[config.mk]
export PLATFORM = asap7
export DESIGN_NAME = i2c_apb_regfile
export DESIGN_NICKNAME = d
export VERILOG_FILES = /design/src/rtl/i2c_apb_regfile.sv
export SDC_FILE = /design/constraint.sdc
export NUM_CORES = 1
export LEC_CHECK = 0
export ABC_AREA = 1
export BUFFER_PORTS_ARGS = -buffer_cell BUFx2_ASAP7_75t_R
export CORE_UTILIZATION = 24
export CORNER = BC
export CTS_CLUSTER_SIZE = 16
export DETAILED_ROUTE_END_ITERATION = 10
export PLACE_DENSITY = 0.45
export RECOVER_POWER = 100
export SYNTH_ARGS = -nofsm -noshare
export SYNTH_HDL_FRONTEND = slang
export SYNTH_SLANG_ARGS = --single-unit
[constraint.sdc]
# times in ps, capacitances in fF
create_clock -name core_clk -period 480 [get_ports core_clk]
set_input_delay 24 -clock core_clk [delete_from_list [all_inputs] [get_ports core_clk]]
set_output_delay 24 -clock core_clk [all_outputs]
set_load 1 [all_outputs]
[src/rtl/i2c_apb_regfile.sv]
// APB register file and show-ahead TX FIFO feeding an i2c_controller.
// CTRL/ADDR/STATUS registers plus a DEPTH-entry byte FIFO; the controller
// sees the FIFO head on data_in and consumes it with a one-cycle tx_pop.
module i2c_apb_regfile #(
    parameter int DEPTH = 4
) (
    input  logic       core_clk,
    input  logic       rst_n,
    input  logic       psel,
    input  logic       penable,
    input  logic       pwrite,
    input  logic [7:0] paddr,
    input  logic [7:0] pwdata,
    output logic [7:0] prdata,
    output logic       pready,
    output logic       pslverr,
    input  logic       tx_pop,
    output logic       enable,
    output logic [7:0] slave_address,
    output logic [7:0] data_in,
    output logic       repeated_start_cond
);

    localparam int PW = (DEPTH > 1) ? $clog2(DEPTH) : 1;
    localparam int CW = PW + 1;

    localparam logic [7:0] A_CTRL   = 8'h00;
    localparam logic [7:0] A_ADDR   = 8'h04;
    localparam logic [7:0] A_TXDATA = 8'h08;
    localparam logic [7:0] A_STATUS = 8'h0C;

    // Count shown in STATUS[7:4] saturates at 15 for deep FIFOs.
    function automatic logic [3:0] sat_cnt(input logic [CW-1:0] c);
        logic [31:0] v;
        v = 32'(c);
        return (v > 32'd15) ? 4'hF : v[3:0];
    endfunction

    logic          ctrl_en_q, ctrl_en_d;
    logic          ctrl_rs_q, ctrl_rs_d;
    logic [7:0]    addr_q, addr_d;
    logic          ovf_q, ovf_d;
    logic [PW-1:0] wr_ptr_q, wr_ptr_d;
    logic [PW-1:0] rd_ptr_q, rd_ptr_d;
    logic [CW-1:0] cnt_q, cnt_d;
    logic          enable_q, enable_d;
    logic          rstart_q, rstart_d;
    logic [7:0]    mem_q [DEPTH];
    logic [7:0]    mem_d [DEPTH];

    logic access, wr_acc, addr_ok;
    logic sel_ctrl, sel_addr, sel_tx, sel_stat;
    logic empty, full, pop_ok, push_req, push_drop, push_ok, flush;
    logic [7:0] status;

    // APB decode and FIFO push/pop arbitration for the current cycle.
    always_comb begin
        access    = psel & penable;
        wr_acc    = access & pwrite;
        sel_ctrl  = (paddr == A_CTRL);
        sel_addr  = (paddr == A_ADDR);
        sel_tx    = (paddr == A_TXDATA);
        sel_stat  = (paddr == A_STATUS);
        addr_ok   = sel_ctrl | sel_addr | sel_tx | sel_stat;
        empty     = (cnt_q == '0);
        full      = (cnt_q == CW'(DEPTH));
        // A pop against an empty FIFO is ignored, including when a push
        // arrives in the same cycle.
        pop_ok    = tx_pop & ~empty;
        push_req  = wr_acc & sel_tx;
        // A full FIFO only accepts a push if a byte leaves in the same cycle.
        push_drop = push_req & full & ~pop_ok;
        push_ok   = push_req & ~push_drop;
        flush     = wr_acc & sel_ctrl & pwdata[7];
        status    = {sat_cnt(cnt_q), 1'b0, ovf_q, full, empty};
    end

    // APB response: zero wait states, reads straight from register state.
    always_comb begin
        pready  = access;
        pslverr = access & (~addr_ok | push_drop);
        prdata  = 8'h00;
        if (access) begin
            if (sel_ctrl)      prdata = {6'b0, ctrl_rs_q, ctrl_en_q};
            else if (sel_addr) prdata = addr_q;
            else if (sel_stat) prdata = status;
        end
    end

    // Next-state for registers, FIFO storage and controller-facing outputs.
    always_comb begin
        ctrl_en_d = ctrl_en_q;
        ctrl_rs_d = ctrl_rs_q;
        addr_d    = addr_q;
        ovf_d     = ovf_q;
        wr_ptr_d  = wr_ptr_q;
        rd_ptr_d  = rd_ptr_q;
        cnt_d     = cnt_q;
        mem_d     = mem_q;
        if (wr_acc & sel_ctrl) begin
            ctrl_en_d = pwdata[0];
            ctrl_rs_d = pwdata[1];
        end
        if (wr_acc & sel_addr) addr_d = pwdata;
        if (push_drop)
            ovf_d = 1'b1;
        else if (wr_acc & sel_stat & pwdata[2])
            ovf_d = 1'b0;
        // Flush wins over any pop in the same cycle.
        if (flush) begin
            wr_ptr_d = '0;
            rd_ptr_d = '0;
            cnt_d    = '0;
        end else begin
            if (push_ok) begin
                mem_d[wr_ptr_q] = pwdata;
                wr_ptr_d        = wr_ptr_q + PW'(1);
            end
            if (pop_ok) rd_ptr_d = rd_ptr_q + PW'(1);
            cnt_d = cnt_q + CW'(push_ok) - CW'(pop_ok);
        end
        enable_d = ctrl_en_q & ~empty;
        rstart_d = ctrl_rs_q;
    end

    // Control state with asynchronous reset.
    always_ff @(posedge core_clk or negedge rst_n) begin
        if (!rst_n) begin
            ctrl_en_q <= 1'b0;
            ctrl_rs_q <= 1'b0;
            addr_q    <= 8'h00;
            ovf_q     <= 1'b0;
            wr_ptr_q  <= '0;
            rd_ptr_q  <= '0;
            cnt_q     <= '0;
            enable_q  <= 1'b0;
            rstart_q  <= 1'b0;
        end else begin
            ctrl_en_q <= ctrl_en_d;
            ctrl_rs_q <= ctrl_rs_d;
            addr_q    <= addr_d;
            ovf_q     <= ovf_d;
            wr_ptr_q  <= wr_ptr_d;
            rd_ptr_q  <= rd_ptr_d;
            cnt_q     <= cnt_d;
            enable_q  <= enable_d;
            rstart_q  <= rstart_d;
        end
    end

    // FIFO byte storage; contents are only meaningful under the count.
    always_ff @(posedge core_clk) begin
        mem_q <= mem_d;
    end

    assign enable              = enable_q;
    assign repeated_start_cond = rstart_q;
    assign slave_address       = addr_q;
    assign data_in             = empty ? 8'h00 : mem_q[rd_ptr_q];

endmodule

[asap7_excerpts/config.mk]
# From asap7/config.mk (excerpt)
# A value set with ?= is a default, which the design's own settings replace.
export DONT_USE_CELLS          = *x1p*_ASAP7* *xp*_ASAP7*
export DONT_USE_CELLS          += SDF* ICG*
export MIN_ROUTING_LAYER       ?= M2
export MIN_CLK_ROUTING_LAYER   ?= M4
export MAX_ROUTING_LAYER       ?= M7
[asap7_excerpts/tech.lef]
# From asap7/lef/asap7_tech_1x_201209.lef (excerpt)
LAYER M2
  TYPE ROUTING ;
  DIRECTION HORIZONTAL ;
  WIDTH 0.018 ;
  PITCH 0.045 0.036 ;
END M2
LAYER M3
  TYPE ROUTING ;
  DIRECTION VERTICAL ;
  PITCH 0.036 ;
  WIDTH 0.018 ;
END M3
LAYER M4
  TYPE ROUTING ;
  DIRECTION HORIZONTAL ;
  PITCH 0.048 ;
  WIDTH 0.024 ;
END M4
LAYER M5
  TYPE ROUTING ;
  DIRECTION VERTICAL ;
  PITCH 0.048 ;
  WIDTH 0.024 ;
END M5
LAYER M6
  TYPE ROUTING ;
  DIRECTION HORIZONTAL ;
  PITCH 0.064 ;
  WIDTH 0.032 ;
END M6
LAYER M7
  TYPE ROUTING ;
  DIRECTION VERTICAL ;
  PITCH 0.064 ;
  WIDTH 0.032 ;
  TYPE ROUTING ;
  DIRECTION VERTICAL ;
END M7
# From asap7/lef/asap7sc7p5t_28_R_1x_220121a.lef (excerpt)
SITE asap7sc7p5t
  CLASS CORE ;
  SIZE 0.054 BY 0.270 ;
END asap7sc7p5t
[asap7_excerpts/setRC.tcl]
# From asap7/setRC.tcl (excerpt)
# Resistance in kohm and capacitance in fF, per um of wire. Final timing uses extracted values instead.
set_layer_rc -layer M2 -resistance 4.62311E-02 -capacitance 1.84542E-01
set_layer_rc -layer M3 -resistance 3.63251E-02 -capacitance 1.53955E-01
set_layer_rc -layer M4 -resistance 2.03083E-02 -capacitance 1.89434E-01
set_layer_rc -layer M5 -resistance 1.93005E-02 -capacitance 1.71593E-01
set_layer_rc -layer M6 -resistance 1.18619E-02 -capacitance 1.76146E-01
set_layer_rc -layer M7 -resistance 1.25311E-02 -capacitance 1.47030E-01
set_wire_rc -signal -resistance 3.23151E-02 -capacitance 1.73323E-01
set_wire_rc -clock -resistance 5.13971E-02 -capacitance 1.44549E-01
[asap7_excerpts/cells.lib]
/* Parts of the Liberty data used for synthesis and timing (excerpt, values as in the source).
   Cells: for some kinds of gate, the type with the most instances after synthesis (run 1). Some
   cells of the worst setup path after layout (run 1) are included. Delay tables are given for some
   arcs of that path, cut to the rows and columns near its slews and loads. All files have the units
   and conditions of the first. Other cells, attributes and tables are omitted. */
/* asap7/lib/NLDM/asap7sc7p5t_AO_RVT_FF_nldm_211120.lib.gz */
library (asap7sc7p5t_AO_RVT_FF_nldm_211120) {
  delay_model : table_lookup;
  capacitive_load_unit (1,ff);
  leakage_power_unit : "1pW";
  time_unit : "1ps";
  voltage_unit : "1V";
  input_threshold_pct_fall : 50;
  input_threshold_pct_rise : 50;
  nom_temperature : 0;
  nom_voltage : 0.77;
  output_threshold_pct_fall : 50;
  output_threshold_pct_rise : 50;
  slew_lower_threshold_pct_fall : 10;
  slew_lower_threshold_pct_rise : 10;
  slew_upper_threshold_pct_fall : 90;
  slew_upper_threshold_pct_rise : 90;
  operating_conditions (PVT_0P77V_0C) {
    process : 1;
    temperature : 0;
    voltage : 0.77;
  }
  lu_table_template (delay_template_7x7_x1) {
    variable_1 : input_net_transition;
    variable_2 : total_output_net_capacitance;
  }
  cell (AO21x1_ASAP7_75t_R) {
    area : 0.08748;
    leakage_power () {
      value : 82.0151;
    }
    pin (Y) {
      direction : output;
      function : "(A1 * A2) + (B)";
      timing () {
        related_pin : "A1";
        timing_sense : positive_unate;
        timing_type : combinational;
        cell_fall (delay_template_7x7_x1) {
          index_1 ("80, 160");
          index_2 ("0.72, 1.44");
          values ( \
            "28.8652, 31.261", \
            "37.7409, 40.306" \
          );
        }
      }
    }
    pin (A1) {
      direction : input;
      capacitance : 0.620008;
      rise_capacitance : 0.620008;
      fall_capacitance : 0.611597;
    }
    pin (A2) {
      direction : input;
      capacitance : 0.634173;
      rise_capacitance : 0.634173;
      fall_capacitance : 0.634001;
    }
    pin (B) {
      direction : input;
      capacitance : 0.634463;
      rise_capacitance : 0.626818;
      fall_capacitance : 0.634463;
    }
  }
}
/* asap7/lib/NLDM/asap7sc7p5t_INVBUF_RVT_FF_nldm_220122.lib.gz */
library (asap7sc7p5t_INVBUF_RVT_FF_nldm_211120) {
  lu_table_template (delay_template_7x7_x1) {
    variable_1 : input_net_transition;
    variable_2 : total_output_net_capacitance;
  }
  cell (BUFx2_ASAP7_75t_R) {
    area : 0.0729;
    pin (Y) {
      direction : output;
      function : "A";
      timing () {
        related_pin : "A";
        timing_sense : positive_unate;
        timing_type : combinational;
        cell_rise (delay_template_7x7_x1) {
          index_1 ("20, 40");
          index_2 ("1.44, 2.88");
          values ( \
            "17.1077, 19.4002", \
            "20.8177, 23.184" \
          );
        }
      }
    }
    pin (A) {
      direction : input;
      capacitance : 0.577042;
      rise_capacitance : 0.577042;
      fall_capacitance : 0.576706;
    }
  }
  cell (INVx1_ASAP7_75t_R) {
    area : 0.04374;
    leakage_power () {
      value : 32.6162;
    }
    pin (Y) {
      direction : output;
      function : "!A";
      timing () {
        related_pin : "A";
        timing_sense : negative_unate;
        timing_type : combinational;
        cell_fall (delay_template_7x7_x1) {
          index_1 ("80, 160");
          index_2 ("11.52, 23.04, 46.08");
          values ( \
            "53.035, 80.1167, 133.667", \
            "69.4384, 104.651, 159.314" \
          );
        }
      }
    }
    pin (A) {
      direction : input;
      capacitance : 0.683716;
      rise_capacitance : 0.683678;
      fall_capacitance : 0.683716;
    }
  }
}
/* asap7/lib/NLDM/asap7sc7p5t_OA_RVT_FF_nldm_211120.lib.gz */
library (asap7sc7p5t_OA_RVT_FF_nldm_211120) {
  cell (OAI21x1_ASAP7_75t_R) {
    area : 0.11664;
    leakage_power () {
      value : 91.5746;
    }
    pin (Y) {
      direction : output;
      function : "(!A1 * !A2) + (!B)";
    }
    pin (A1) {
      direction : input;
      capacitance : 1.23921;
      rise_capacitance : 1.23921;
      fall_capacitance : 1.22492;
    }
    pin (A2) {
      direction : input;
      capacitance : 1.07892;
      rise_capacitance : 1.07761;
      fall_capacitance : 1.07892;
    }
    pin (B) {
      direction : input;
      capacitance : 1.37889;
      rise_capacitance : 1.37827;
      fall_capacitance : 1.37889;
    }
  }
}
/* asap7/lib/NLDM/asap7sc7p5t_SEQ_RVT_FF_nldm_220123.lib */
library (asap7sc7p5t_SEQ_RVT_FF_nldm_220123) {
  lu_table_template (delay_template_7x7) {
    variable_1 : input_net_transition;
    variable_2 : total_output_net_capacitance;
  }
  cell (DFFASRHQNx1_ASAP7_75t_R) {
    area : 0.37908;
    pin (QN) {
      direction : output;
      function : "IQN";
      timing () {
        related_pin : "CLK";
        timing_sense : non_unate;
        timing_type : rising_edge;
        cell_rise (delay_template_7x7) {
          index_1 ("20, 40");
          index_2 ("11.52, 23.04");
          values ( \
            "76.7139, 107.432", \
            "80.6348, 111.372" \
          );
        }
      }
    }
    pin (CLK) {
      direction : input;
      capacitance : 0.503152;
      rise_capacitance : 0.503152;
      fall_capacitance : 0.502958;
    }
    pin (D) {
      direction : input;
      capacitance : 0.623429;
      rise_capacitance : 0.623429;
      fall_capacitance : 0.620511;
    }
    pin (RESETN) {
      direction : input;
      capacitance : 0.802909;
      rise_capacitance : 0.802909;
      fall_capacitance : 0.800303;
    }
    pin (SETN) {
      direction : input;
      capacitance : 1.16446;
      rise_capacitance : 1.16211;
      fall_capacitance : 1.16446;
    }
    ff (IQN,IQNN) {
      clear : "!SETN";
      clocked_on : "CLK";
      next_state : "!D";
      preset : "!RESETN";
    }
  }
  cell (DFFHQNx1_ASAP7_75t_R) {
    area : 0.2916;
    leakage_power () {
      value : 150.698;
    }
    pin (QN) {
      direction : output;
      function : "IQN";
    }
    pin (CLK) {
      direction : input;
      capacitance : 0.52201;
      rise_capacitance : 0.517449;
      fall_capacitance : 0.52201;
    }
    pin (D) {
      direction : input;
      capacitance : 0.62135;
      rise_capacitance : 0.62135;
      fall_capacitance : 0.619256;
    }
    ff (IQN,IQNN) {
      clocked_on : "CLK";
      next_state : "!D";
    }
  }
}
; ---- Word level (Yosys, flattened, before mapping)
; Index checks and enable logic that the tools add are counted.
[totals]
reg_bits = 52
in_bits = 22
output_inout_bits = 28
elab_cells = 74
[op_classes]
n_addsub = 4
magnitude_cmp = 3
n_eq_ne = 4
muxes = 18
bitwise_logic = 25
n_reduce_logical = 7
[op_table]
columns = cell, n
row1 = two-way mux 8 bit, 7
row2 = bitwise mux 32 bit, 1
row3 = binary-select mux 8 bit (select 2 bit), 1
row4 = demux 8 bit (select 2 bit), 1
row5 = "equality test 8 x 4 -> 1 bit, second input constant", 2
row6 = bitwise AND 1 bit, 14
row7 = "equality test 8 x 3 -> 1 bit, second input constant", 1
row8 = zero test 8 bit, 1
row9 = two-way mux 2 bit, 4
row10 = two-way mux 7 bit, 1
row11 = "greater-or-equal comparator 3 bit, second input constant", 2
row12 = NOT 2 -> 3 bit, 2
row13 = nonzero test 2 bit, 3
row14 = NOT 1 bit, 5
row15 = "adder 2 x 1 -> 2 bit, second input constant", 2
row16 = OR 1 bit, 4
row17 = adder 3 x 1 -> 3 bit, 1
row18 = "equality test 3 bit, second input constant", 1
row19 = zero test 3 bit, 1
row20 = "less-than comparator 3 x 1 -> 1 bit, second input constant", 1
row21 = two-way mux 3 bit, 1
row22 = subtractor 3 x 1 -> 3 bit, 1
row23 = two-way mux 1 bit, 2
row24 = AND reduction 2 bit, 1
row25 = logical AND 1 bit, 1

; ---- Depth between registers and ports, before layout
; Gate-level depths: netlist (run 1).
[depth]
word_depth = 10
mapped_depth = 11
ltp_nobuf = 10

; ---- Worst setup path after synthesis (run 1)
; No wires, ideal clock.
[synth_path]
path_kind = reg-to-reg
from = register cnt_q[1]
to = register cnt_q[2]
setup_ps = 14.7
arrival_time_ps = 213.8
required_ps = 465.3
slack_ps = 251.6
stages_incl_launch_ff = 11
path_buffers = 1
synth_period_minus_slack_ps = 228.4
cell_sequence = DFFASRHQNx1 > NAND2x2 > NOR2x2 > NAND2x1 > NAND3x2 > BUFx3 > OAI21x1 > NAND2x1 > FAx1 > XNOR2x2 > AND2x2
[synth_between]
elab_chain_cells = 10
word_cells_on_any_way = 12
cone_classes = add/sub: 2 / eq/ne: 1 / mux: 1 / bitwise: 7 / reduce/logical: 1
[synth_lines]
columns = item, line_no
row1 = "start, declared", 45  ; logic [CW-1:0] cnt_q, cnt_d;
row2 = "start signal, assigned", 145  ; cnt_q <= cnt_d;
row3 = zero test 3 bit, 65  ; empty = (cnt_q == '0);
row4 = NOT 1 bit, 69  ; pop_ok = tx_pop & ~empty;
row5 = bitwise AND 1 bit, 69
row6 = NOT 1 bit, 72  ; push_drop = push_req & full & ~pop_ok;
row7 = bitwise AND 1 bit, 72
row8 = NOT 1 bit, 73  ; push_ok = push_req & ~push_drop;
row9 = bitwise AND 1 bit, 73
row10 = adder 3 x 1 -> 3 bit, 120  ; cnt_d = cnt_q + CW'(push_ok) - CW'(pop_ok);
row11 = subtractor 3 x 1 -> 3 bit *, 120
row12 = two-way mux 3 bit *, 110  ; if (flush) begin
row13 = net cnt_d[2], 45
; Mark *: on every way through the listed nets, which the timed path passes. The rest lies on a longest branch.
; A chain may end at the register's enable or synchronous reset.

; ---- Worst setup path after layout (run 1)
[layout_path]
from = register rd_ptr_q[0]
to = output port data_in[1]
[layout_between]
elab_chain_cells = 5
[layout_lines]
columns = item, line_no
row1 = "start, declared", 44  ; logic [PW-1:0] rd_ptr_q, rd_ptr_d;
row2 = "start signal, assigned", 144  ; rd_ptr_q <= rd_ptr_d;
row3 = NOT 2 -> 3 bit (implied by the code), 159  ; assign data_in = empty ? 8'h00 : mem_q[rd_ptr_q];
row4 = binary-select mux 8 bit (select 2 bit), 159
row5 = two-way mux 8 bit (implied by the code) (2 in series), 159
row6 = two-way mux 8 bit, 159
row7 = "end, declared", 20  ; output logic [7:0] data_in,
; No other way between the ends. The select of a mux whose other input is x is not followed.

; ---- The excerpt's cells in the synthesized netlist (run 1)
[synth_cell_usage]
columns = cell_type, n, area_um2
row1 = AO21x1, 58, 5.074
row2 = INVx1, 38, 1.662
row3 = OAI21x1, 35, 4.082
row4 = DFFHQNx1, 32, 9.331
row5 = DFFASRHQNx1, 20, 7.582
row6 = BUFx2, 5, 0.364
row7 = other types (25), 126, 13.720
row8 = all cells, 314, 41.815

; ---- Slew, load and delay along the final worst setup path (run 1)
; Extracted parasitics: loads include the wires, and delays are computed at the effective capacitance, not at the whole load.
[layout_launch]
path_kind = reg-to-output
launch_clk_at_ps = 43.0
[layout_arcs]
columns = cell_type, pins, edges, wire_delay_in_ps, input_transition_ps, load_fF, cell_delay_ps, out_arrival_ps
row1 = DFFASRHQNx1, CLK->QN, rise->rise, 0.0, 21.6, 16.03, 88.0, 131.0
row2 = INVx1, A->Y, rise->fall, 3.0, 106.8, 13.37, 61.7, 195.7
row3 = AO21x1, A1->Y, fall->fall, 3.8, 90.4, 0.77, 30.2, 229.7
row4 = AO21x1, B->Y, fall->fall, 0.1, 9.3, 1.25, 17.5, 247.2
row5 = AOI21x1, A2->Y, fall->rise, 0.1, 11.5, 0.85, 9.4, 256.7
row6 = BUFx2, A->Y, rise->rise, 0.1, 24.1, 1.55, 18.0, 274.8
[layout_capture]
arrival_time_ps = 275.0
required_ps = 456.0
slack_ps = 181.0

==> flow_summary_export.csv, run 1 <==
group,metric,value,unit
synthesis,ys_top_cells_by_count,"58 x AO21x1_ASAP7_75t_R, 38 x INVx1_ASAP7_75t_R, 35 x OAI21x1_ASAP7_75t_R",
critical_path,worstSetupPathType,"register to output port",
die,floorplan.die.width,15.2,µm
power_and_ir_drop,total_leakage_power,27.6,nW
sta,setup_total_negative_slack,0,ps
placement,dpl.hpwl,709,µm
sta,max_slew.worst_pin.slew,119,ps
critical_path,required,456,ps
layout,layout-drive-gt1-share,22.5,%
route,postRouteAntennaNets,0,
sta,finalSetupViolations,0,
critical_path,path_common_cell,"AO21x1_ASAP7_75t_R",
die,core,170,µm²
route,drt_iter0_drc,22,
clocking,clkTransAtPathRegs,22,ps
sta,relSlewSlack,62.9,%
route,wl_m4,55,µm
route,num_vias,2871,
route,routedWlPerCell,1.93,µm
run,timing.max_cap.violations,0,
sta,finalHoldViolations,0,
critical_path,reg2regPathDepth,7,
status,run_status,"completed",
placement,numPlacedInstances,468,
grt,grt_start_max_net_pins,21,
die,floorplan.initialDensity,24.6,%
die,floorplan.rows,48,
power_and_ir_drop,max_vdd_drop,1.96,mV
grt,grt.overflow.total,0,
layout,layout.cells.non_filler,487,
synthesis,post-synth-top-area-cell,"DFFHQNx1_ASAP7_75t_R",
placement,buffer_ports.inserted,49,
synthesis,synth-seq-area-share,40.4,%
synthesis,syn_area,41.8,µm²
route,drt_drc_violations_left,0,
synthesis,share_of_flip_flops_with_an_asynchronous_set_or_reset,38.5,%
critical_path,worstPathBufferInverterCount,2,
grt,tot_gr_track_use,5.11,%
layout,synthToLayoutAreaGrowth,16.7,%
power_and_ir_drop,power_per_cell_area,10000,nW/µm²
route,drt-total-wl,939,µm
synthesis,synth_cells,314,
die,die-height,15.2,µm
synthesis,yosysMostFrequentCell,"AO21x1_ASAP7_75t_R",
sta,portion_of_the_clock_cycle_consumed_by_the_worst_path_in_the_final_layout,62.3,%
clocking,max-clock-path-buffers,2,
route,vias_per_cell,5.90,
critical_path,setup.worst_path.start_class,"register",
clocking,cts-buffers-inserted,5,
sta,achievable-frequency,3340,MHz
route,m3_length,438,µm
layout,antenna-diode-count,0,
critical_path,crit_path_max_incr_delay,88,ps
clocking,clk_latency,44,ps
critical_path,timing.critical_path.arrival,275,ps
critical_path,r2r-end,"mem_q[20]$_DFFE_PP_",
grt,grt_pass1_vias,2814,
critical_path,critical_path.endpoint_type,"output port",
synthesis,synth-seq-cells,52,
clocking,root_buffer,"BUFx4_ASAP7_75t_R",
critical_path,crit_fanout,19,
die,floorplan.die_area,231,µm²
critical_path,reg2reg_from,"cnt_q[0]$_DFF_PN0_",
synthesis,synth_top_cell_area_share,22.3,%
synthesis,post_synth_main_area_contributors,"DFFHQNx1_ASAP7_75t_R 22%, DFFASRHQNx1_ASAP7_75t_R 18%, AO21x1_ASAP7_75t_R 12%",
min_path,worstHoldPathType,"input pin to asynchronous set/reset pin",
synthesis,yosys_warnings,1,
route,m2Wirelength,409,µm
sta,rsz0062_at_grt,"false",
synthesis,yosysUniqueCellTypes,31,
clocking,tritoncts_clock_tree,"done",
critical_path,timing.critical_path.max_delay_family,"flip-flops",
clocking,cts.sink_count,52,
sta,finalClockSkew,2.16,ps
critical_path,path_cells,"INVx1 > AO21x1 > AO21x1 > AOI21x1 > BUFx2",
synthesis,synth_top_flop_cell,"DFFHQNx1_ASAP7_75t_R",
layout,design.final.nets,413,
critical_path,worst-r2r-setup-slack,224,ps
grt,grt_first_pass_wirelength,1.47,mm
route,drt_first_pass_iters,2,
layout,fillCellCount,799,
sta,finalMaxSlewViolations,0,
synthesis,synth_area_per_cell,0.133,µm²
die,design.portCount,50,
sta,post-route-min-period,299,ps
critical_path,crit_slowest_cell,"DFFASRHQNx1_ASAP7_75t_R",
placement,gp_congestion,0.540,
clocking,htree_num_levels,2,
[state kept, by name (all words and copies together), names as in the netlist, 2 cells and up]
name / count
slave_address: 8
cnt_q: 3
wr_ptr_q: 2
rd_ptr_q: 2
mem_q: 32
[power by group]
part / total (mW) / leakage (nW) / internal [mW] / switching [mW]
Sequential: 0.191 / 6.36 / 0.168 / 0.0237
Clock: 0.0865 / 0.554 / 0.0324 / 0.0540
Combinational: 0.213 / 20.7 / 0.108 / 0.105
Total: 0.490 / 27.6 / 0.308 / 0.183
[cells by family after synthesis]
group           after synthesis  synth area share (%)
simple gates                 92                  22.8
compound gates              115                  28.0
flops                        52                  40.4
buf+inv                      50                  7.01
xor+xnor                      3                  1.15
other cells                   1                 0.105
fa+ha+maj                     1                 0.488
[how the worst max path moves through the flow]
stage	startpoint	endpoint	slack [ps]	cells after the start
floorplan	cnt_q[1]$_DFF_PN0_	cnt_q[2]$_DFF_PN0_	252	10
global placement	rd_ptr_q[0]$_DFFE_PN0P_	data_in[0]	232	5
detailed placement	rd_ptr_q[0]$_DFFE_PN0P_	data_in[2]	232	5
CTS	rd_ptr_q[0]$_DFFE_PN0P_	data_in[2]	181	5
global route	rd_ptr_q[0]$_DFFE_PN0P_	data_in[1]	169	5
finish	rd_ptr_q[0]$_DFFE_PN0P_	data_in[1]	181	5
[layout make-up]
type | instances | area [µm²] | share of cell area, %
Tie cell | 20 | 0.875 | 1.79
Clock inverter | 2 | 0.146 | 0.299
Inverter | 40 | 1.78 | 3.64
Sequential cell | 52 | 16.9 | 34.6
Multi-Input combinational cell | 211 | 21.3 | 43.7
Tap cell | 96 | 2.80 | 5.73
Clock buffer | 6 | 0.612 | 1.25
Timing Repair Buffer | 60 | 4.37 | 8.96
[per-layer routing]
layer	part of all wire, %	up-vias	GRT usage, %
M6	0	0	0
M4	5.9	31	1.41
M7	0	-	0
M5	3.8	0	1.66
M1	-	1161	-
M2	44	1565	12.1
M3	47	114	9.70
[cells in the final DEF (no fill, tap or decap), types with 6 or more instances in the layout]
master,count
AOI21x1_ASAP7_75t_R,16
BUFx2_ASAP7_75t_R,60
OAI21x1_ASAP7_75t_R,35
INVx1_ASAP7_75t_R,38
BUFx4_ASAP7_75t_R,6
OR3x1_ASAP7_75t_R,8
TIEHIx1_ASAP7_75t_R,20
AO21x1_ASAP7_75t_R,58
NOR2x1_ASAP7_75t_R,27
AND2x2_ASAP7_75t_R,6
NAND2x1_ASAP7_75t_R,34
DFFHQNx1_ASAP7_75t_R,32
DFFASRHQNx1_ASAP7_75t_R,20
[repair_timing]
action	4_1_cts	5_1_grt
setup buffers	0	0
hold buffers	11	0
gates resized for setup	0	0
setup endpoints to repair	0	0
endpoints found under the hold margin	38	0
[tightest hold or removal path: cells and delay by family]
kind                   cells  cell delay, ps
buffers and inverters      3              46
[per-stage QoR]
stage / instance area, µm² / setup slack (ps) / utilization (%) / hold WS [ps] / power, mW
after floorplan: 42.6 / 252 / - / 7.10 / 0.366
after global placement: 47.9 / 232 / 28.1 / 34.2 / 0.413
after detailed placement: 47.9 / 232 / 28.1 / 34.5 / 0.413
final: 48.8 / 181 / 28.7 / 3.38 / 0.490
after global routing: 48.8 / 169 / 28.7 / 2.20 / 0.511
after CTS: 49.4 / 181 / 29.1 / 3.52 / 0.498
Note: power is estimated with default switching activity, not from simulation.
==> run 2: changes to the inputs <==
Settings changed: ABC_AREA 1 to 0, PLACE_DENSITY 0.45 to 0.47.
Clock period 480 ps to 260 ps, I/O delays scaled along.
==> run 2 against run 1 <==
Worst setup slack lost 160 ps. First-iteration DRC count up 82%. Highest routed layer unchanged. Sequential power grew 82%. Critical endpoint is now cnt_q[2]$_DFF_PN0_. Wire length fell by 7.0%. Register-to-register slack got worse by 210 ps. Non-clock buffer count up 16. Critical path depth rose by 3.
==> flow_summary_export.csv, run 2 <==
group,metric,value,unit
clocking,cts-buffers-inserted,5,
layout,registers.top_by_ff_count,"mem_q",
grt,grt.overflow.total,0,
sta,timing.final.ws_setup,17.5,ps
sta,max_slew.worst_pin.slew,87.0,ps
clocking,cts.repair.resized,0,
layout,post-route-util,29.1,%
clocking,cts_hold_buf,16,
sta,finalClockSkew,2.83,ps
synthesis,synth_cells,306,
status,run_status,"completed",
run,timing.max_cap.violations,0,
critical_path,critical_path.endpoint_type,"register",
sta,relSlewSlack,72.8,%
sta,final_hold_slack,1.81,ps
clocking,clkTransAtPathRegs,22,ps
clocking,cts.repair_timing.setup_buffer_count,0,
grt,grt_first_pass_wirelength,1.39,mm
power_and_ir_drop,power_per_cell_area,18400,nW/µm²
synthesis,synth-seq-cells,52,
synthesis,synth_area_per_cell,0.133,µm²
synthesis,post-synth-top-area-cell,"DFFHQNx1_ASAP7_75t_R",
critical_path,required,294,ps
route,postRouteAntennaNets,0,
critical_path,setup.worst_path.start_class,"register",
sta,rsz0062_at_grt,"false",
synthesis,share_of_flip_flops_with_an_asynchronous_set_or_reset,38.5,%
sta,post-route-min-period,243,ps
layout,largest_register_ff_count,32,
die,design.portCount,50,
die,floorplan.die_area,225,µm²
route,drt_drc_violations_left,0,
grt,tot_gr_track_use,4.84,%
clocking,max-clock-path-buffers,2,
route,drt_first_pass_iters,4,
placement,buffer_ports.inserted,49,
power_and_ir_drop,power.total,0.879,mW
layout,layout.cells.most_common_list,"73 x BUFx2_ASAP7_75t_R, 65 x NAND2x1_ASAP7_75t_R, 51 x OA21x2_ASAP7_75t_R, 41 x INVx1_ASAP7_75t_R, 32 x DFFHQNx1_ASAP7_75t_R",
critical_path,crit_fanout,7,
grt,grt_pass1_vias,2699,
synthesis,synth_top_flop_cell,"DFFHQNx1_ASAP7_75t_R",
placement,gp_congestion,0.505,
min_path,worstHoldPathType,"input pin to register",
placement,placed_cell_area,45.9,µm²
sta,finalSetupViolations,0,
placement,pre_cts_ws,18.3,ps
die,die-height,15.0,µm
layout,design_area,47.8,µm²
die,floorplan.initialDensity,24.7,%
synthesis,yosysMostFrequentCell,"NAND2x1_ASAP7_75t_R",
critical_path,worstSetupPathType,"register to register",
route,vias_per_cell,5.92,
die,core,164,µm²
synthesis,ys_top_cells_by_count,"65 x NAND2x1_ASAP7_75t_R, 51 x OA21x2_ASAP7_75t_R, 41 x INVx1_ASAP7_75t_R",
sta,finalMaxSlewViolations,0,
layout,fillCellCount,789,
power_and_ir_drop,max_vdd_drop,4.04,mV
clocking,tritoncts_clock_tree,"done",
layout,synthToLayoutAreaGrowth,17.7,%
sta,finalHoldViolations,0,
layout,design.final.nets,410,
synthesis,yosysUniqueCellTypes,32,
sta,achievable-frequency,4120,MHz
layout,final_common_cell,"BUFx2_ASAP7_75t_R",
synthesis,synth-seq-area-share,41.6,%
power_and_ir_drop,total_leakage_power,30.1,nW
die,floorplan.die.width,15.0,µm
clocking,root_buffer,"BUFx4_ASAP7_75t_R",
placement,dpl.hpwl,633,µm
sta,portion_of_the_clock_cycle_consumed_by_the_worst_path_in_the_final_layout,93.3,%
route,num_vias,2852,
synthesis,synth_top_cell_area_share,23.0,%
route,drt_iter0_drc,40,
route,drt-total-wl,873,µm
clocking,clk_latency,45,ps
synthesis,post_synth_main_area_contributors,"DFFHQNx1_ASAP7_75t_R 23%, DFFASRHQNx1_ASAP7_75t_R 19%, NAND2x1_ASAP7_75t_R 14%",
route,routedWlPerCell,1.81,µm
sta,setup_total_negative_slack,0,ps
placement,numPlacedInstances,457,
critical_path,timing.critical_path.arrival,277,ps
layout,antenna-diode-count,0,
synthesis,syn_area,40.6,µm²
layout,layout-drive-gt1-share,44.8,%
grt,grt_start_max_net_pins,35,
synthesis,yosys_warnings,1,
clocking,htree_num_levels,2,
die,floorplan.rows,47,
clocking,cts.sink_count,52,
layout,layout.cells.non_filler,482,
==> run 2: cell types whose count changed in the layout (fill, tap and decap cells not counted), moves of 4 or more <==
| cell | previous run | this run |
|---|---|---|
| AO21x1_ASAP7_75t_R | 58 | 6 |
| OA21x2_ASAP7_75t_R | 2 | 51 |
| OAI21x1_ASAP7_75t_R | 35 | 1 |
| NAND2x1_ASAP7_75t_R | 34 | 65 |
| NOR2x1_ASAP7_75t_R | 27 | 4 |
| OA211x2_ASAP7_75t_R | 0 | 22 |
| AOI21x1_ASAP7_75t_R | 16 | 1 |
| BUFx2_ASAP7_75t_R | 60 | 73 |
| OR3x1_ASAP7_75t_R | 8 | 2 |
| BUFx3_ASAP7_75t_R | 0 | 4 |
| NOR2x2_ASAP7_75t_R | 4 | 0 |
| OR5x1_ASAP7_75t_R | 1 | 5 |
==> run 2: path summary, 6_finish.rpt <==
check	start	endpoint	slack [ps]	cells after the start
worst max-delay path	cnt_q[0]$_DFF_PN0_	cnt_q[2]$_DFF_PN0_	17	8
worst min-delay path	pwdata[1]	mem_q[9]$_DFFE_PP_	2	3
worst max register to register	cnt_q[0]$_DFF_PN0_	cnt_q[2]$_DFF_PN0_	17	8
worst min register to register	ctrl_rs_q$_DFFE_PN0P_	repeated_start_cond$_DFF_PN0_	36	1
max in group asynchronous	rst_n	slave_address[1]$_DFFE_PN0P_	233	4
min in group asynchronous	rst_n	rd_ptr_q[1]$_DFFE_PN0P_	8	4
==> run 2: kinds of logic after synthesis <==
family | Yosys count | synth area share [%]
fa+ha+maj | 1 | 0.503
flops | 52 | 41.6
other cells | 1 | 0.108
compound gates | 81 | 21.0
simple gates | 106 | 24.5
buf+inv | 62 | 11.1
xor+xnor | 3 | 1.18
==> run 2: worst max-delay path: stages (launching register included) <==
cell and delay (ps):
DFFASRHQNx1_ASAP7_75t_R 60, NAND3x1_ASAP7_75t_R 12, AND2x2_ASAP7_75t_R 23, OR4x1_ASAP7_75t_R 34, AO21x1_ASAP7_75t_R 20, FAx1_ASAP7_75t_R 18, XNOR2x2_ASAP7_75t_R 29, XNOR2x2_ASAP7_75t_R 20
AND2x2_ASAP7_75t_R 14
==> run 2: power by group <==
group          total [mW]  leakage, nW  internal [mW]  switching (mW)
sequential          0.348         6.51          0.319          0.0287
combinational       0.375         23.1          0.214           0.162
clock               0.156        0.522         0.0557           0.100
total               0.879         30.1          0.588           0.291
==> run 2: per-layer routing <==
metal | routed length (µm) | track usage [%]
M2 | 385 | 11.4
M3 | 406 | 9.36
M4 | 45 | 1.10
M5 | 36 | 1.81
M6 | 0 | 0
M7 | 0 | 0
==> run 2: cell type report <==
type | count | area [µm²] | area share (%)
sequential | 52 | 16.9 | 35.4
tap | 94 | 2.74 | 5.73
multi-input combinational | 191 | 19.2 | 40.1
tie | 20 | 0.875 | 1.83
clock buffer | 6 | 0.583 | 1.22
clock inverter | 2 | 0.146 | 0.305
inverter | 41 | 1.79 | 3.75
timing repair buffer | 76 | 5.60 | 11.7
==> run 3: changes to the inputs <==
Settings changed: CORE_ASPECT_RATIO set to 0.5.
==> run 3 against run 2 <==
Die area is 1.4% higher. Core utilization decreased by 0.22 points. Non-clock buffer count did not move. Final area down 1.3%. Sequential cell count unchanged. Global-route usage grew 0.075 points. Maximum frequency rose by 0.66%. Register-to-register slack better by 2 ps. Worst setup slack improved by 1.6 ps. Combinational power is 3% higher. Largest cell class unchanged. Largest power group unchanged.
==> flow_summary_export.csv, run 3 (synthesis gave the netlist of run 2 again) <==
group,metric,value,unit
grt,grt_start_max_net_pins,35,
critical_path,setup.worst_path.start_class,"register",
clocking,cts-buffers-inserted,5,
placement,dpl.hpwl,639,µm
grt,grt_pass1_vias,2674,
route,drt-total-wl,899,µm
placement,buffer_ports.inserted,49,
die,die-height,11.2,µm
route,postRouteAntennaNets,0,
layout,fillCellCount,796,
layout,largest_register_ff_count,32,
grt,grt.overflow.total,0,
layout,synthToLayoutAreaGrowth,16.2,%
sta,setup_total_negative_slack,0,ps
critical_path,worstPathBufferInverterCount,0,
clocking,clk_latency,45,ps
route,m3_length,385,µm
run,timing.max_cap.violations,0,
clocking,cts.sink_count,52,
critical_path,required,294,ps
die,floorplan.die_area,228,µm²
sta,rsz0062_at_grt,"false",
clocking,cts.repair_timing.setup_buffer_count,0,
power_and_ir_drop,power.total,0.912,mW
critical_path,critical_path.endpoint_type,"register",
critical_path,crit_slowest_cell,"DFFASRHQNx1_ASAP7_75t_R",
layout,final_common_cell,"BUFx2_ASAP7_75t_R",
die,design.portCount,50,
layout,antenna-diode-count,0,
critical_path,critical_path_cell_count,8,
route,drt_first_pass_iters,3,
die,floorplan.die.width,20.4,µm
clocking,tritoncts_clock_tree,"done",
status,run_status,"completed",
grt,tot_gr_track_use,4.92,%
power_and_ir_drop,max_vdd_drop,3.43,mV
sta,max_slew.worst_pin.slew,129,ps
clocking,max-clock-path-buffers,2,
min_path,hold_path.startpoint,"pwdata[0]",
placement,gp_congestion,0.526,
layout,layout-drive-gt1-share,44.8,%
route,drt_iter0_drc,83,
sta,finalMaxSlewViolations,0,
layout,design_area,47.2,µm²
critical_path,worst_setup_startpoint,"cnt_q[0]$_DFF_PN0_",
min_path,worstHoldPathType,"input pin to register",
placement,placed_cell_area,45.2,µm²
power_and_ir_drop,power_per_cell_area,19300,nW/µm²
sta,relSlewSlack,59.7,%
grt,grt_first_pass_wirelength,1.39,mm
route,drt_drc_violations_left,0,
clocking,htree_num_levels,2,
clocking,cts_hold_buf,16,
sta,final_hold_slack,1.69,ps
route,vias_per_cell,6.42,
critical_path,path_cells,"NAND3x1 > AND2x2 > OR4x1 > AO21x1 > FAx1 > XNOR2x2 > XNOR2x2 > AND2x2",
clocking,root_buffer,"BUFx4_ASAP7_75t_R",
critical_path,worstSetupPathType,"register to register",
route,routedWlPerCell,1.98,µm
critical_path,timing.critical_path.arrival,275,ps
sta,portion_of_the_clock_cycle_consumed_by_the_worst_path_in_the_final_layout,92.7,%
critical_path,worst-r2r-setup-slack,19,ps
critical_path,crit_fanout,7,
critical_path,timing.critical_path.max_delay_family,"simple AND/OR/NAND/NOR gates",
sta,achievable-frequency,4150,MHz
layout,design.final.nets,410,
route,num_vias,2913,
critical_path,reg2regPathDepth,8,
min_path,hold_depth,3,
layout,layout.cells.most_common_list,"71 x BUFx2_ASAP7_75t_R, 65 x NAND2x1_ASAP7_75t_R, 51 x OA21x2_ASAP7_75t_R, 41 x INVx1_ASAP7_75t_R, 32 x DFFHQNx1_ASAP7_75t_R",
route,wl_m4,67,µm
critical_path,crit_path_max_incr_delay,60,ps
sta,finalSetupViolations,0,
route,m2Wirelength,418,µm
clocking,cts.repair.resized,0,
layout,registers.top_by_ff_count,"mem_q",
die,floorplan.initialDensity,24.8,%
placement,numPlacedInstances,430,
sta,finalClockSkew,2.90,ps
layout,layout.cells.non_filler,454,
die,floorplan.rows,33,
critical_path,reg2reg_from,"cnt_q[0]$_DFF_PN0_",
sta,post-route-min-period,241,ps
clocking,clkTransAtPathRegs,23,ps
sta,finalHoldViolations,0,
power_and_ir_drop,total_leakage_power,30.4,nW
die,core,164,µm²
[run 3: through the flow]
stage,utilization [%],setup slack [ps]
after CTS,28.9,18.3
after floorplan,-,10.2
after detailed placement,27.6,20.4
final,28.9,19.1
after global routing,28.9,11.7
after global placement,27.6,20.7
[run 3: metal layers]
metal,track usage (%),vias to the layer above,part of all wire (%)
M7,0,-,0
M2,12.2,1624,46
M1,-,1149,-
M5,1.34,0,3.0
M6,0,0,0
M4,1.64,31,7.5
M3,8.82,109,43
[run 3: worst paths after layout]
check | to
setup / recovery | cnt_q[2]$_DFF_PN0_
hold / removal | mem_q[8]$_DFFE_PP_
setup reg to reg | cnt_q[2]$_DFF_PN0_
hold reg to reg | repeated_start_cond$_DFF_PN0_
max in group asynchronous | enable$_DFF_PN0_
min in group asynchronous | rd_ptr_q[0]$_DFFE_PN0P_
[run 3: layout make-up]
cell class	instances	area [µm²]	area share (%)
clock buffer	6	0.744	1.58
clock inverter	2	0.175	0.371
inverter	41	1.79	3.80
multi-input combinational	191	19.2	40.6
sequential	52	16.9	35.8
tap	66	1.92	4.08
tie	20	0.875	1.85
timing repair buffer	76	5.61	11.9
[run 3: worst register-to-register path: stages (launching register included)]
cell                     delay, ps
DFFASRHQNx1_ASAP7_75t_R         60
NAND3x1_ASAP7_75t_R             13
AND2x2_ASAP7_75t_R              23
OR4x1_ASAP7_75t_R               34
AO21x1_ASAP7_75t_R              20
FAx1_ASAP7_75t_R                18
XNOR2x2_ASAP7_75t_R             29
XNOR2x2_ASAP7_75t_R             20
AND2x2_ASAP7_75t_R              14
[run 3: report_power, final]
group          total [mW]  leakage, nW  internal [mW]  switching (mW)
logic               0.388         23.1          0.216           0.172
clock network       0.184        0.739         0.0780           0.106
registers           0.340         6.51          0.319          0.0211
